<file path="config.mk">
export PLATFORM = ihp-sg13g2
export DESIGN_NAME = uniform_f32_gen_flat
export DESIGN_NICKNAME = d
export VERILOG_FILES = /design/src/rtl/uniform_f32_gen_if.sv /design/src/rtl/uniform_f32_gen.sv /design/src/flat_wrapper.sv
export SDC_FILE = /design/constraint.sdc
export NUM_CORES = 1
export LEC_CHECK = 0
export BUFFER_PORTS_ARGS = -buffer_cell sg13g2_buf_2
export CORE_ASPECT_RATIO = 1.4
export CORE_UTILIZATION = 54
export CTS_CLUSTER_DIAMETER = 120
export DETAILED_ROUTE_END_ITERATION = 10
export PLACE_DENSITY = 0.75
export SKIP_CTS_REPAIR_TIMING = 1
export SLEW_MARGIN = 25
export SYNTH_ARGS = -nofsm -noshare
export SYNTH_HDL_FRONTEND = slang
export SYNTH_SLANG_ARGS = --single-unit
</file>
<file path="constraint.sdc">
create_clock -name CLK -period 1.53 [get_ports CLK]
set_clock_uncertainty 0.15 [all_clocks]
set_input_delay 0.2295 -clock CLK [delete_from_list [all_inputs] [get_ports CLK]]
set_output_delay 0.2295 -clock CLK [all_outputs]
set_load 0.02 [all_outputs]
</file>
<file path="src/rtl/uniform_f32_gen_if.sv">
// Request/result bundle between the uniform sample source and its consumer.
// The master drives requests and seeds; the slave (the generator) returns samples.
interface uniform_f32_gen_if #(
  parameter int DSP_FP_SIZE = 32
);
  logic                   en;
  logic                   seed_wr;
  logic [95:0]            seed;
  logic                   rdy;
  logic [DSP_FP_SIZE-1:0] result;

  modport master (
    output en, seed_wr, seed,
    input  rdy, result
  );

  modport slave (
    input  en, seed_wr, seed,
    output rdy, result
  );
endinterface

</file>
<file path="src/rtl/uniform_f32_gen.sv">
// Taus88 uniform generator with a 3-stage int-to-float pipeline, samples in (0,1).
// Optional sample counter output is enabled by defining UNIFORM_SAMPLE_COUNT_EN.
module uniform_f32_gen #(
  parameter int          DELAY       = 1,
  parameter int          DSP_FP_SIZE = 32,
  parameter logic [31:0] SEED1       = 32'h1234_5678,
  parameter logic [31:0] SEED2       = 32'h9ABC_DEF0,
  parameter logic [31:0] SEED3       = 32'h0F1E_2D3C
) (
  input  logic                CLK,
  input  logic                RESET,
  uniform_f32_gen_if.slave    bus
`ifdef UNIFORM_SAMPLE_COUNT_EN
  ,
  output logic [31:0]         sample_count
`endif
);

  // DELAY exists for drop-in compatibility only; no timing is modelled here.
  if (DSP_FP_SIZE != 32 || DELAY < 0) begin : g_cfg_check
    $error("uniform_f32_gen: only DSP_FP_SIZE=32 and DELAY>=0 are supported");
  end

  function automatic logic [31:0] clamp_min(input logic [31:0] s, input logic [31:0] lo);
    return (s < lo) ? lo : s;
  endfunction

  function automatic logic [31:0] taus_s1(input logic [31:0] s);
    return ((s & 32'hFFFF_FFFE) << 12) ^ (((s << 13) ^ s) >> 19);
  endfunction

  function automatic logic [31:0] taus_s2(input logic [31:0] s);
    return ((s & 32'hFFFF_FFF8) << 4) ^ (((s << 2) ^ s) >> 25);
  endfunction

  function automatic logic [31:0] taus_s3(input logic [31:0] s);
    return ((s & 32'hFFFF_FFF0) << 17) ^ (((s << 3) ^ s) >> 11);
  endfunction

  // The LSB of the fraction is forced to 1, so the count never exceeds 23.
  function automatic logic [4:0] lzc24(input logic [23:0] v);
    logic [4:0] lz;
    lz = 5'd23;
    for (int i = 0; i < 24; i++) begin
      if (v[i]) lz = 5'(23 - i);
    end
    return lz;
  endfunction

  logic [31:0] s1_q, s1_d;
  logic [31:0] s2_q, s2_d;
  logic [31:0] s3_q, s3_d;
  logic [31:0] u;

  logic [23:0] v1_q, v1_d;
  logic        vld1_q, vld1_d;

  logic [23:0] v2_q, v2_d;
  logic [4:0]  lz2_q, lz2_d;
  logic        vld2_q, vld2_d;

  logic [23:0] norm;
  logic [31:0] result_q, result_d;
  logic        rdy_q, rdy_d;

  // NOTE: every combinational output gets a default first so no path can infer a latch.
  always_comb begin
    s1_d     = s1_q;
    s2_d     = s2_q;
    s3_d     = s3_q;
    u        = 32'h0;
    v1_d     = v1_q;
    vld1_d   = 1'b0;
    v2_d     = v1_q;
    lz2_d    = lzc24(v1_q);
    vld2_d   = vld1_q;
    norm     = v2_q << lz2_q;
    result_d = result_q;
    rdy_d    = vld2_q;

    if (bus.seed_wr) begin
      s1_d   = clamp_min(bus.seed[31:0],  32'd2);
      s2_d   = clamp_min(bus.seed[63:32], 32'd8);
      s3_d   = clamp_min(bus.seed[95:64], 32'd16);
      // A reseed flushes everything in flight, including the sample about to retire.
      vld2_d = 1'b0;
      rdy_d  = 1'b0;
    end else if (bus.en) begin
      s1_d   = taus_s1(s1_q);
      s2_d   = taus_s2(s2_q);
      s3_d   = taus_s3(s3_q);
      u      = s1_d ^ s2_d ^ s3_d;
      v1_d   = {u[31:9], 1'b1};
      vld1_d = 1'b1;
    end

    if (vld2_q && !bus.seed_wr) begin
      result_d = {1'b0, 8'd126 - {3'b000, lz2_q}, norm[22:0]};
    end
  end

  // NOTE: sequential state uses non-blocking assignments so every register samples pre-edge values.
  always_ff @(posedge CLK) begin
    if (RESET) begin
      s1_q     <= clamp_min(SEED1, 32'd2);
      s2_q     <= clamp_min(SEED2, 32'd8);
      s3_q     <= clamp_min(SEED3, 32'd16);
      v1_q     <= '0;
      vld1_q   <= 1'b0;
      v2_q     <= '0;
      lz2_q    <= '0;
      vld2_q   <= 1'b0;
      result_q <= '0;
      rdy_q    <= 1'b0;
    end else begin
      s1_q     <= s1_d;
      s2_q     <= s2_d;
      s3_q     <= s3_d;
      v1_q     <= v1_d;
      vld1_q   <= vld1_d;
      v2_q     <= v2_d;
      lz2_q    <= lz2_d;
      vld2_q   <= vld2_d;
      result_q <= result_d;
      rdy_q    <= rdy_d;
    end
  end

  assign bus.rdy    = rdy_q;
  assign bus.result = result_q;

`ifdef UNIFORM_SAMPLE_COUNT_EN
  logic [31:0] count_q, count_d;

  always_comb begin
    count_d = count_q + {31'd0, rdy_q};
    if (bus.seed_wr) count_d = '0;
  end

  always_ff @(posedge CLK) begin
    if (RESET) count_q <= '0;
    else       count_q <= count_d;
  end

  assign sample_count = count_q;
`endif

endmodule
</file>
<file path="src/flat_wrapper.sv">
// flat-port wrapper written by rule: the top's interface ports become plain ports
module uniform_f32_gen_flat 
#(
  parameter int          DELAY       = 1,
  parameter int          DSP_FP_SIZE = 32,
  parameter logic [31:0] SEED1       = 32'h1234_5678,
  parameter logic [31:0] SEED2       = 32'h9ABC_DEF0,
  parameter logic [31:0] SEED3       = 32'h0F1E_2D3C
)
  (CLK, RESET, bus_en, bus_seed_wr, bus_seed, bus_rdy, bus_result);
  uniform_f32_gen_if #(.DSP_FP_SIZE(DSP_FP_SIZE)) bus_i ();
  input  logic CLK;
  input  logic RESET;
  input wire logic [$bits(bus_i.en)-1:0] bus_en;
  input wire logic [$bits(bus_i.seed_wr)-1:0] bus_seed_wr;
  input wire logic [$bits(bus_i.seed)-1:0] bus_seed;
  output wire logic [$bits(bus_i.rdy)-1:0] bus_rdy;
  output wire logic [$bits(bus_i.result)-1:0] bus_result;
  assign bus_i.en = bus_en;
  assign bus_i.seed_wr = bus_seed_wr;
  assign bus_i.seed = bus_seed;
  assign bus_rdy = bus_i.rdy;
  assign bus_result = bus_i.result;
  uniform_f32_gen #(.DELAY(DELAY), .DSP_FP_SIZE(DSP_FP_SIZE), .SEED1(SEED1), .SEED2(SEED2), .SEED3(SEED3)) u_core (.CLK(CLK), .RESET(RESET), .bus(bus_i));
endmodule
</file>
======== Yosys cells after proc, flatten, opt, wreduce, memory -nomap -nowiden ========
Cells that the tools add are included.
storage, ports and cells
  input bits .............................. 100
  output and inout port bits .............. 33
  register bits after elaboration ......... 183
cells by class
  reduce and logical (&&, ||, !) cells .... 10
  bitwise logic cells ..................... 9
  mux-type cells .......................... 32
  add/subtract/negate cells ............... 1
  magnitude comparators ................... 3
  shift-type cells ........................ 1
operator list
  cell                                                  count
  two-way mux 32 bit                                    9
  XOR 32 bit                                            5
  < comparator 32 x 2 -> 1 bit (second input constant)  1
  < comparator 32 x 4 -> 1 bit (second input constant)  1
  < comparator 32 x 5 -> 1 bit (second input constant)  1
  two-way mux 4 bit                                     8
  XOR 32 x 13 -> 32 bit                                 1
  XOR 32 x 21 -> 32 bit                                 1
  XOR 32 x 7 -> 32 bit                                  1
  two-way mux 5 bit                                     6
  left shift 24 x 5 -> 23 bit                           1
  OR reduction 17 bit                                   1
  two-way mux 3 bit                                     4
  OR reduction 9 bit                                    1
  subtractor 7 x 5 -> 8 bit (first input constant)      1
  OR reduction 5 bit                                    1
  two-way mux 2 bit                                     2
  OR reduction 2 bit                                    2
  two-way mux 1 bit                                     3
  OR reduction 3 bit                                    1
  AND reduction 2 bit                                   1
  nonzero test 2 bit                                    1
  logical AND 1 bit                                     1
  logical NOT 1 bit                                     1
  NOT 1 bit                                             1

======== Depth between registers and ports, before layout ========
Gate-level depths: netlist of the first run.
  word-level depth ........................ 22
  mapped depth ............................ 8

======== Worst setup path before layout of the first run ========
OpenSTA, ideal clock, no wires.
  path type ............................... reg2reg
  from .................................... register u_core.lz2_q[1]
  to ...................................... register u_core.result_q[15], in the netlist u_core.bus.result[15]
  setup slack ............................. 0.300 ns
  data required time ...................... 1.262 ns
  buffers on the path ..................... 2
  arrival ................................. 0.962 ns
  cell stages (with the launch flop) ...... 8
  period minus slack after synthesis ...... 1.230 ns
  cell sequence ........................... dfrbpq_1 > buf_16 > buf_16 > mux2_2 > mux4_1 > mux2_1 > a22oi_1 > inv_1
on the way
  cells in the longest elaborated chain, start to end .. 1
RTL lines
  element                      line                    RTL
  start, declared              uniform_f32_gen.sv:59   logic [4:0] lz2_q, lz2_d;
  start signal, assigned       uniform_f32_gen.sv:122  lz2_q <= lz2_d;
  left shift 24 x 5 -> 23 bit  uniform_f32_gen.sv:77   norm = v2_q << lz2_q;
  end signal, assigned         uniform_f32_gen.sv:124  result_q <= result_d;
  end, declared                uniform_f32_gen.sv:63   logic [31:0] result_q, result_d;
Every way passes these cells.
A chain may end at the register's enable or synchronous reset.

======== Worst setup path after layout of the first run ========
  from .................................... register u_core.lz2_q[1]
  to ...................................... register u_core.result_q[13], in the netlist u_core.bus.result[13]
Same word-level chain as after synthesis.

==> impl_metrics.tcl, run 1 <==
set metrics [dict create \
    critical_path.cell_chain "buf_8 -> buf_2 -> buf_2 -> nor2b_1 -> a21oi_1 -> o21ai_1 -> mux2_1 -> a21o_1" \
    outcome "complete, but fails checks" \
    num-nets-final 1692 \
    post_synth_inst_count 1109 \
    pins_over_their_fanout_limit 1 \
    power_switching_mw 2.54 \
    cts_tree "done" \
    die-height_um 255 \
    worst_setup_path_startpoint "u_core.lz2_q[1]" \
    internal_power_mw 10.5 \
    drt.antenna.violating_nets 0 \
    drt-wirelength-per-cell_um 26.0 \
    timing.final.crit_period_ns 1.46 \
    max_slew.worst_pin.slew_ns 0.302 \
    primary_flip_flop_cell_chosen_by_synthesis_mapping "sg13g2_dfrbpq_1" \
    n_antenna_cell 0 \
    clk_pin_slew_worst_paths_ns 0.03 \
    number_of_well_taps 0 \
    synth-warning-count 1 \
    vias_per_cell 5.90 \
    port_buffers 122 \
    max_cap_viol_count 0 \
    synth_seq_area_share_pct 45.5 \
    total_area_of_multi_input_combinational_cells_sq_mm 0.00903 \
    wire_length_of_the_first_global_routing_pass_mm 58.2 \
    worst-r2r-cell-count 8 \
    place_congestion 0.572 \
    critical_path.n_buffers_inverters 3 \
    criticalPathCategory "flip-flop to flip-flop" \
    timing.critical_path.fanout_max 8 \
    p_leak_nw 787 \
    final_util_pct 71.4 \
    final_hold_viol_count 0 \
    reg2reg_slack_ns 0.07 \
    netlist_top_cells_area "sg13g2_dfrbpq_1 46%, sg13g2_a21oi_1 6.2%, sg13g2_nand2b_1 5.3%, sg13g2_xnor2_1 5.1%, sg13g2_mux4_1 4.9%" \
    power_frac_clock_pct 35.2 \
    critical_path_start_type "flip-flop" \
    gr-usage-all-layers_pct 10.4 \
    timing.final.setup_violations 0 \
    cts_inserted_buffers 49 \
    period_utilisation_layout_pct 95.5 \
    worst_ep_arrival_time_ns 1.57 \
    crit_slowest_cell "sg13g2_dfrbpq_1" \
    postSynthAreaPerCell_sq_um 16.8 \
    antenna_found_initial 0 \
    most-common-layout-cells "173 x sg13g2_dfrbpq_1, 173 x sg13g2_tiehi, 145 x sg13g2_buf_2" \
    powerDensity_mw_per_mm2 544 \
    grt_overflow 0 \
    worst_path_most_repeated_cell "sg13g2_buf_2" \
    cts-root-to-sink-buffers 3 \
    share_of_the_synthesized_area_in_the_top_cell_type_pct 45.5 \
    total_negative_setup_slacks_ns 0 \
    synth-seq-cells 173 \
    register_area_sq_mm 0.00848 \
    ios 133 \
    first_iter_violations 754 \
    placeableCoreArea_sq_mm 0.0337 \
    dr_total_vias 9462 \
    initial_core_util_pct 55.2 \
    max-vdd-ir-drop_v 0.0225 \
    drt_pass1_iterations 5 \
    rr_endpoint "u_core.bus.result[13]" \
    root_buffer "sg13g2_buf_8" \
    failing_checks "max-fanout violations" \
    post_route_cells_drive_above_1_share_pct 13.7 \
    syn2layout_area_growth_pct 29.4 \
    fraction_of_power_spent_switching_nets_pct 19.4 \
    post-place-ws_ns 0.0782 \
    slew_headroom_pct 88.0 \
    grt_max_degree 17 \
    clock.fmax_mhz 684 \
    grt_setup_unrepaired "false" \
    timing.hold.worst.class "input pin to flip-flop" \
    critPathRequiredTime_ns 1.64 \
    cpPeakStageDelay_ns 0.29 \
    final_routed_wirelength_across_all_metal_layers_mm 41.7 \
    final-max-slew-violation-count 0 \
    worst_skew_pair.late_latency_ns 0.37 \
    final_total_power_mw 13.1 \
    worst_min_path_start "bus_seed[59]" \
    pwr-share-seq_pct 50.0 \
    die_x_um 192 \
    setup.worst_path.end "u_core.bus.result[13]" \
    cts.sinks 173 \
    synth_top_cell_by_area "sg13g2_dfrbpq_1" \
    power_frac_comb_pct 14.8 \
    number_of_global_route_vias_before_repair 8603 \
    detailed_place_hpwl_mm 30.9 \
    setup.worst_path.end_class "flip-flop" \
    timing.critical_path.max_delay_family "buffers and inverters" \
    layout_fillers 1486 \
    h_tree_level_count 5 \
    hold_slack_ns 0.00525 \
    die_area_sq_mm 0.0489 \
    core.rowCount 57 \
    critical_path.reg2reg.startpoint "u_core.lz2_q[1]" \
    mappedNetlistArea_sq_mm 0.0186 \
    path_depth 8 \
    setup_slack_ns 0.0687 \
    post-route-drc-count 0 \
    synth.lib_cells_used.distinct 38 \
]
[flip-flops by register name, indices dropped and copies added, names as in the netlist]
register           cells
u_core.bus.result     30
u_core.lz2_q           5
u_core.s3_q           28
u_core.vld2_q          1
u_core.s1_q           31
u_core.bus.rdy         1
u_core.s2_q           29
u_core.vld1_q          1
u_core.v1_q           24
u_core.v2_q           23
[worst min path at each step]
stage / cells past startpoint / endpoint / slack [ns]
after global placement: 2 / u_core.vld2_q / 0.09
after CTS: 3 / u_core.s1_q[2] / -0.13
after detailed placement: 2 / u_core.vld2_q / 0.1
after floorplan: 2 / u_core.vld2_q / 0.09
after global routing: 4 / u_core.s2_q[23] / -0.002
final: 4 / u_core.s2_q[27] / 0.005
[power groups by stage]
| stage | registers (mW) | clock network (mW) | logic (mW) |
|---|---|---|---|
| global placement | 6.59 | 0 | 1.73 |
| finish | 6.55 | 4.60 | 1.94 |
| CTS | 6.55 | 4.64 | 1.76 |
| floorplan | 6.49 | 0 | 1.48 |
| global route | 6.57 | 4.85 | 2.08 |
| detailed placement | 6.59 | 0 | 1.75 |
[cells by family (layout without fill, tap and decap cells)]
| kind of cell | after synthesis | count (layout) | synth area share [%] |
|---|---|---|---|
| XOR/XNOR | 81 | 81 | 6.32 |
| flip-flops | 173 | 173 | 45.5 |
| AO/OA/AOI/OAI | 244 | 244 | 12.5 |
| multiplexers | 79 | 79 | 10.3 |
| buffers and inverters | 104 | 425 | 5.84 |
| other | 2 | 175 | 0.0780 |
| AND/OR/NAND/NOR | 426 | 426 | 19.4 |
[worst reg2reg max path: cells and delay by family (launching register included)]
family / cells / stage delay (ns)
and+or+nand+nor: 1 / 0.04
AOI/OAI and AO/OA: 3 / 0.32
buffers and inverters: 3 / 0.40
muxes: 1 / 0.15
DFF: 1 / 0.29
[synthesized netlist by cell type, types with 17 or more instances]
library cell     instances
sg13g2_inv_1            17
sg13g2_mux4_1           24
sg13g2_dfrbpq_1        173
sg13g2_nor2b_1          35
sg13g2_xnor2_1          66
sg13g2_buf_2            22
sg13g2_a21oi_1         127
sg13g2_nand2_1          87
sg13g2_o21ai_1          84
sg13g2_or2_1            21
sg13g2_buf_1            46
sg13g2_nor4_1           25
sg13g2_a22oi_1          19
sg13g2_mux2_1           48
sg13g2_nand2b_1        109
sg13g2_nor2_1          116
[layout make-up]
| class | instances | share of cell area [%] |
|---|---|---|
| Timing Repair Buffer | 345 | 15.1 |
| Tie cell | 175 | 5.28 |
| Clock buffer | 49 | 6.25 |
| Clock inverter | 13 | 0.294 |
| Inverter | 18 | 0.414 |
| Multi-Input combinational cell | 830 | 37.5 |
| Sequential cell | 173 | 35.2 |
[stage by stage]
step | cells | area (sq um)
4_1_cts | 1518 | 22700
3_5_place_dp | 1456 | 21100
5_1_grt | 1603 | 24100
3_3_place_gp | 1456 | 21100
2_1_floorplan | 1282 | 19900
6_report | 1603 | 24100
[layer usage]
metal / GRT usage, % / vias up / wire (um)
Metal1: - / 4764 / -
Metal2: 27.9 / 4280 / 22400
Metal3: 14.2 / 418 / 15700
Metal4: 1.09 / 0 / 3660
Metal5: 0 / - / 0
No activity file was read; power rests on OpenSTA's default activity.
==> run 2: changes to the inputs <==
==> constraint.sdc (replaced) <==
create_clock -name CLK -period 1.6 [get_ports CLK]
set_clock_uncertainty 0.15 [all_clocks]
set_input_delay 0.24 -clock CLK [delete_from_list [all_inputs] [get_ports CLK]]
set_output_delay 0.24 -clock CLK [all_outputs]
set_load 0.1 [all_outputs]
==> run 2 against run 1 <==
Effect of this change: the flow still finishes with violations (max-fanout violations); non-clock buffer count is 7 lower; hold slack got worse by 0.0052 ns; die area stayed put; register-to-register slack gained 0.06 ns; clock-buffer cell count unchanged; largest cell class unchanged; core utilization is 0.24 points lower; power shrank 4.2%; via count shrank 1.9%; critical path depth fell by 2; largest power group unchanged; critical endpoint is now u_core.bus.result[14]; global-route usage about the same.
==> impl_metrics.tcl, run 2 (synthesized netlist as in run 1, its figures left out) <==
set metrics [dict create \
    outcome "complete, but fails checks" \
    failing_checks "max-fanout violations" \
    timing.hold.worst.class "input pin to flip-flop" \
    initial_core_util_pct 55.2 \
    grt_overflow 0 \
    critical_path_start_type "flip-flop" \
    first_iter_violations 701 \
    global_route.usage.metal3_pct 14.0 \
    grt_most_used_layer "Metal2" \
    syn2layout_area_growth_pct 29.0 \
    hold_slack_ns 0.0000137 \
    cts_inserted_buffers 49 \
    timing.critical_path.fanout_max 6 \
    cpPeakStageDelay_ns 0.28 \
    max_cap_viol_count 0 \
    final_routed_wirelength_across_all_metal_layers_mm 40.5 \
    slew_headroom_pct 88.1 \
    crit_slowest_cell "sg13g2_dfrbpq_1" \
    worst_skew_pair.late_latency_ns 0.37 \
    place_area_sq_mm 0.0211 \
    setup.worst_path.end_class "flip-flop" \
    final_hold_viol_count 0 \
    max_slew.worst_pin.slew_ns 0.299 \
    core.rowCount 57 \
    dr_total_vias 9283 \
    die_area_sq_mm 0.0489 \
    post-route-drc-count 0 \
    h_tree_level_count 5 \
    metal3_length_mm 15.0 \
    final-max-slew-violation-count 0 \
    worst_ep_arrival_time_ns 1.58 \
    criticalPathCategory "flip-flop to flip-flop" \
    timing.final.setup_violations 0 \
    timing.final.crit_period_ns 1.47 \
    period_utilisation_layout_pct 92.0 \
    grt_max_degree 17 \
    clock.fmax_mhz 679 \
    grt_util_metal2_pct 28.8 \
    detailed_place_hpwl_mm 30.8 \
    cts.sinks 173 \
    largest-register "u_core.s1_q" \
    post_route_cells_drive_above_1_share_pct 13.4 \
    max-vdd-ir-drop_v 0.00780 \
    pins_over_their_fanout_limit 1 \
    most-common-layout-cells "173 x sg13g2_dfrbpq_1, 173 x sg13g2_tiehi, 137 x sg13g2_buf_2" \
    final_util_pct 71.2 \
    cts-root-to-sink-buffers 3 \
    place_congestion 0.567 \
    critical_path.cell_chain "buf_1 -> mux4_1 -> mux2_1 -> mux2_1 -> a22oi_1 -> inv_1" \
    final_total_power_mw 12.5 \
    wire_length_of_the_first_global_routing_pass_mm 58.7 \
    number_of_global_route_vias_before_repair 8663 \
    port_buffers 122 \
    globalRoutemetal4Util_pct 0.563 \
    vias_per_cell 5.82 \
    drt-wirelength-per-cell_um 25.4 \
    grt_setup_unrepaired "false" \
    detail_route.wirelength.metal2_mm 22.7 \
    critPathRequiredTime_ns 1.70 \
    drt.antenna.violating_nets 0 \
    worst_path_most_repeated_cell "sg13g2_mux2_1" \
    drt_pass1_iterations 5 \
    ios 133 \
    largest_reg_flops 31 \
    clk_pin_slew_worst_paths_ns 0.03 \
    root_buffer "sg13g2_buf_8" \
    placeableCoreArea_sq_mm 0.0337 \
    antenna_found_initial 0 \
    metal4_length_mm 2.72 \
    powerDensity_mw_per_mm2 522 \
    n_antenna_cell 0 \
    number_of_well_taps 0 \
    post-route-cell-area_sq_mm 0.0240 \
    total_negative_setup_slacks_ns 0 \
    cts_tree "done" \
    die-height_um 255 \
    die_x_um 192 \
    gr-usage-all-layers_pct 10.5 \
    num-nets-final 1685 \
    p_leak_nw 794 \
]
==> run 2: cell types whose count changed in the layout (fill, tap and decap cells not counted), sizes merged <==
cell,change
dlygate4sd3,-7
==> run 2: final timing paths <==
check / depth (start not counted) / to / slack (ns) / from
worst max-delay path: 6 / u_core.bus.result[14] / 0.13 / u_core.lz2_q[1]
worst min-delay path: 4 / u_core.s2_q[19] / 0.00001 / bus_seed[51]
worst max register to register: 6 / u_core.bus.result[14] / 0.13 / u_core.lz2_q[1]
worst min register to register: 2 / u_core.vld2_q / 0.11 / u_core.vld1_q
==> run 2: worst max-delay path: cells and delay by family, from the launching register on <==
kind                   cells  cell delay, ns
AOI/OAI and AO/OA          1            0.08
buffers and inverters      2            0.26
DFF                        1            0.28
muxes                      3            0.58
==> run 2: metrics by stage <==
stage	cells	setup slack, ns
5_1_grt	1596	0.0278
2_1_floorplan	1282	0.360
3_5_place_dp	1456	0.0899
4_1_cts	1518	0.138
3_3_place_gp	1454	0.175
6_report	1596	0.128
==> run 2: cell type report <==
cell class | count | area [sq um]
Clock buffer | 49 | 1500
Fill cell | 1496 | 9720
Timing Repair Buffer | 338 | 3550
Inverter | 18 | 99.8
Multi-Input combinational cell | 830 | 9030
Clock inverter | 13 | 70.8
Tie cell | 175 | 1270
Sequential cell | 173 | 8480
==> run 2: power by group <==
part           internal, mW  switching (mW)
clock                  2.99            1.43
sequential             6.06           0.199
combinational          1.02           0.832
==> run 2: routing by layer <==
metal	vias up	share of wire [%]
Metal5	-	0.16
Metal4	5	6.7
Metal3	345	37
Metal2	4197	56
Metal1	4736	-
==> run 3: changes to the inputs <==
--- a/config.mk
+++ b/config.mk
@@ -11,6 +11,7 @@
 export CTS_CLUSTER_DIAMETER = 120
 export DETAILED_ROUTE_END_ITERATION = 10
 export PLACE_DENSITY = 0.75
+export SETUP_SLACK_MARGIN = 0.3
 export SKIP_CTS_REPAIR_TIMING = 1
 export SLEW_MARGIN = 25
 export SYNTH_ARGS = -nofsm -noshare
==> run 3 against run 2 <==
Effect of this change: the flow still finishes with violations (max-fanout violations); clock power barely moved; fmax rose by 10%; combinational power is 5% higher; sequential share of layout area fell by 0.35 points; hold slack improved by 0.0011 ns; critical path type unchanged; highest routed layer unchanged.
==> impl_metrics.tcl, run 3 (synthesized netlist as in run 1, its figures left out) <==
set metrics [dict create \
    most-common-layout-cells "173 x sg13g2_tiehi, 170 x sg13g2_dfrbpq_1, 146 x sg13g2_buf_2" \
    period_utilisation_layout_pct 83.6 \
    clk_pin_slew_worst_paths_ns 0.03 \
    placeableCoreArea_sq_mm 0.0337 \
    critical_path_start_type "flip-flop" \
    criticalPathCategory "flip-flop to flip-flop" \
    outcome "complete, but fails checks" \
    core.rowCount 57 \
    port_buffers 122 \
    hold_slack_ns 0.00114 \
    drt-wirelength-per-cell_um 25.5 \
    reg2reg_slack_ns 0.26 \
    max-vdd-ir-drop_v 0.00790 \
    timing.hold.worst.class "input pin to flip-flop" \
    worst_skew_pair.late_latency_ns 0.37 \
    timing.final.setup_violations 0 \
    syn2layout_area_growth_pct 30.3 \
    place_inst 1456 \
    slew_headroom_pct 87.8 \
    powerDensity_mw_per_mm2 521 \
    final_hold_viol_count 0 \
    n_antenna_cell 0 \
    timing.final.crit_period_ns 1.34 \
    register_area_sq_mm 0.00848 \
    grt_setup_unrepaired "true" \
    final-max-slew-violation-count 0 \
    layout.cells.most_common "sg13g2_tiehi" \
    num-nets-final 1703 \
    dr_total_vias 9423 \
    first_iter_violations 705 \
    gr-usage-all-layers_pct 10.5 \
    worst_ep_arrival_time_ns 1.42 \
    cts.sinks 173 \
    die_area_sq_mm 0.0489 \
    place_congestion 0.567 \
    largest_reg_flops 31 \
    total_area_of_multi_input_combinational_cells_sq_mm 0.00906 \
    initial_core_util_pct 55.2 \
    die-height_um 255 \
    die_x_um 192 \
    drt_pass1_iterations 5 \
    post_route_cells_drive_above_1_share_pct 14.6 \
    vias_per_cell 5.84 \
    clock.fmax_mhz 748 \
    cts-root-to-sink-buffers 3 \
    number_of_well_taps 0 \
    p_leak_nw 786 \
    setup.worst_path.end_class "flip-flop" \
    pins_over_their_fanout_limit 1 \
    drt.antenna.violating_nets 0 \
    cts_inserted_buffers 49 \
    root_buffer "sg13g2_buf_8" \
    post-route-drc-count 0 \
    max_slew.worst_pin.slew_ns 0.307 \
    total_negative_setup_slacks_ns 0 \
    failing_checks "max-fanout violations" \
    critPathRequiredTime_ns 1.68 \
    cts_tree "done" \
    ios 133 \
    number_of_global_route_vias_before_repair 8663 \
    layout_fillers 1470 \
    wire_length_of_the_first_global_routing_pass_mm 58.7 \
    grt_max_degree 17 \
    grt_overflow 0 \
    largest-register "u_core.s1_q" \
    h_tree_level_count 5 \
    max_cap_viol_count 0 \
    final_routed_wirelength_across_all_metal_layers_mm 41.1 \
    timing.critical_path.fanout_max 7 \
    layoutNonFillerInstCount 1614 \
    detailed_place_hpwl_mm 30.8 \
    antenna_found_initial 0 \
]
-- run 3: per-layer routing --
layer,global-route usage (%),routed length (um),vias to the layer above
Metal5,0,17,-
Metal4,0.563,2870,4
Metal3,14.0,15100,380
Metal2,28.8,23100,4261
Metal1,-,-,4778
-- run 3: cell type report --
type / count / share of cell area (%)
sequential: 173 / 35.0
inverter: 18 / 0.419
tie: 175 / 5.24
timing repair buffer: 356 / 15.5
multi-input combinational: 830 / 37.3
clock buffer: 49 / 6.20
clock inverter: 13 / 0.292
-- run 3: critical path, stage by stage, from the launching register on --
cell and delay [ns]:
sg13g2_dfrbpq_2 0.22, sg13g2_buf_8 0.11, sg13g2_buf_16 0.08, sg13g2_mux4_1 0.24, sg13g2_mux2_2 0.17, sg13g2_a221oi_1 0.15, sg13g2_a221oi_1 0.09
-- run 3: metrics by stage --
| stage | power (mW) | setup WS, ns | util [%] | cell area, sq um |
|---|---|---|---|---|
| floorplan | 7.64 | 0.360 | - | 19900 |
| finish | 12.6 | 0.263 | 71.9 | 24300 |
| global placement | 7.97 | 0.175 | 62.7 | 21100 |
| detailed placement | 8.00 | 0.0899 | 62.7 | 21100 |
| CTS | 12.4 | 0.138 | 67.4 | 22700 |
| global route | 13.0 | 0.229 | 71.9 | 24300 |
-- run 3: worst paths after layout --
kind / endpoint / start / depth (start not counted)
max: u_core.bus.result[17] / u_core.lz2_q[1] / 6
min reg2reg: u_core.vld2_q / u_core.vld1_q / 2
max reg2reg: u_core.bus.result[17] / u_core.lz2_q[1] / 6
min: u_core.s2_q[19] / bus_seed[51] / 4
-- run 3: power by group --
part / internal [mW] / switching, mW / total, mW
clock: 2.99 / 1.43 / 4.42
sequential: 6.06 / 0.195 / 6.26
combinational: 1.09 / 0.865 / 1.96
total: 10.1 / 2.49 / 12.6
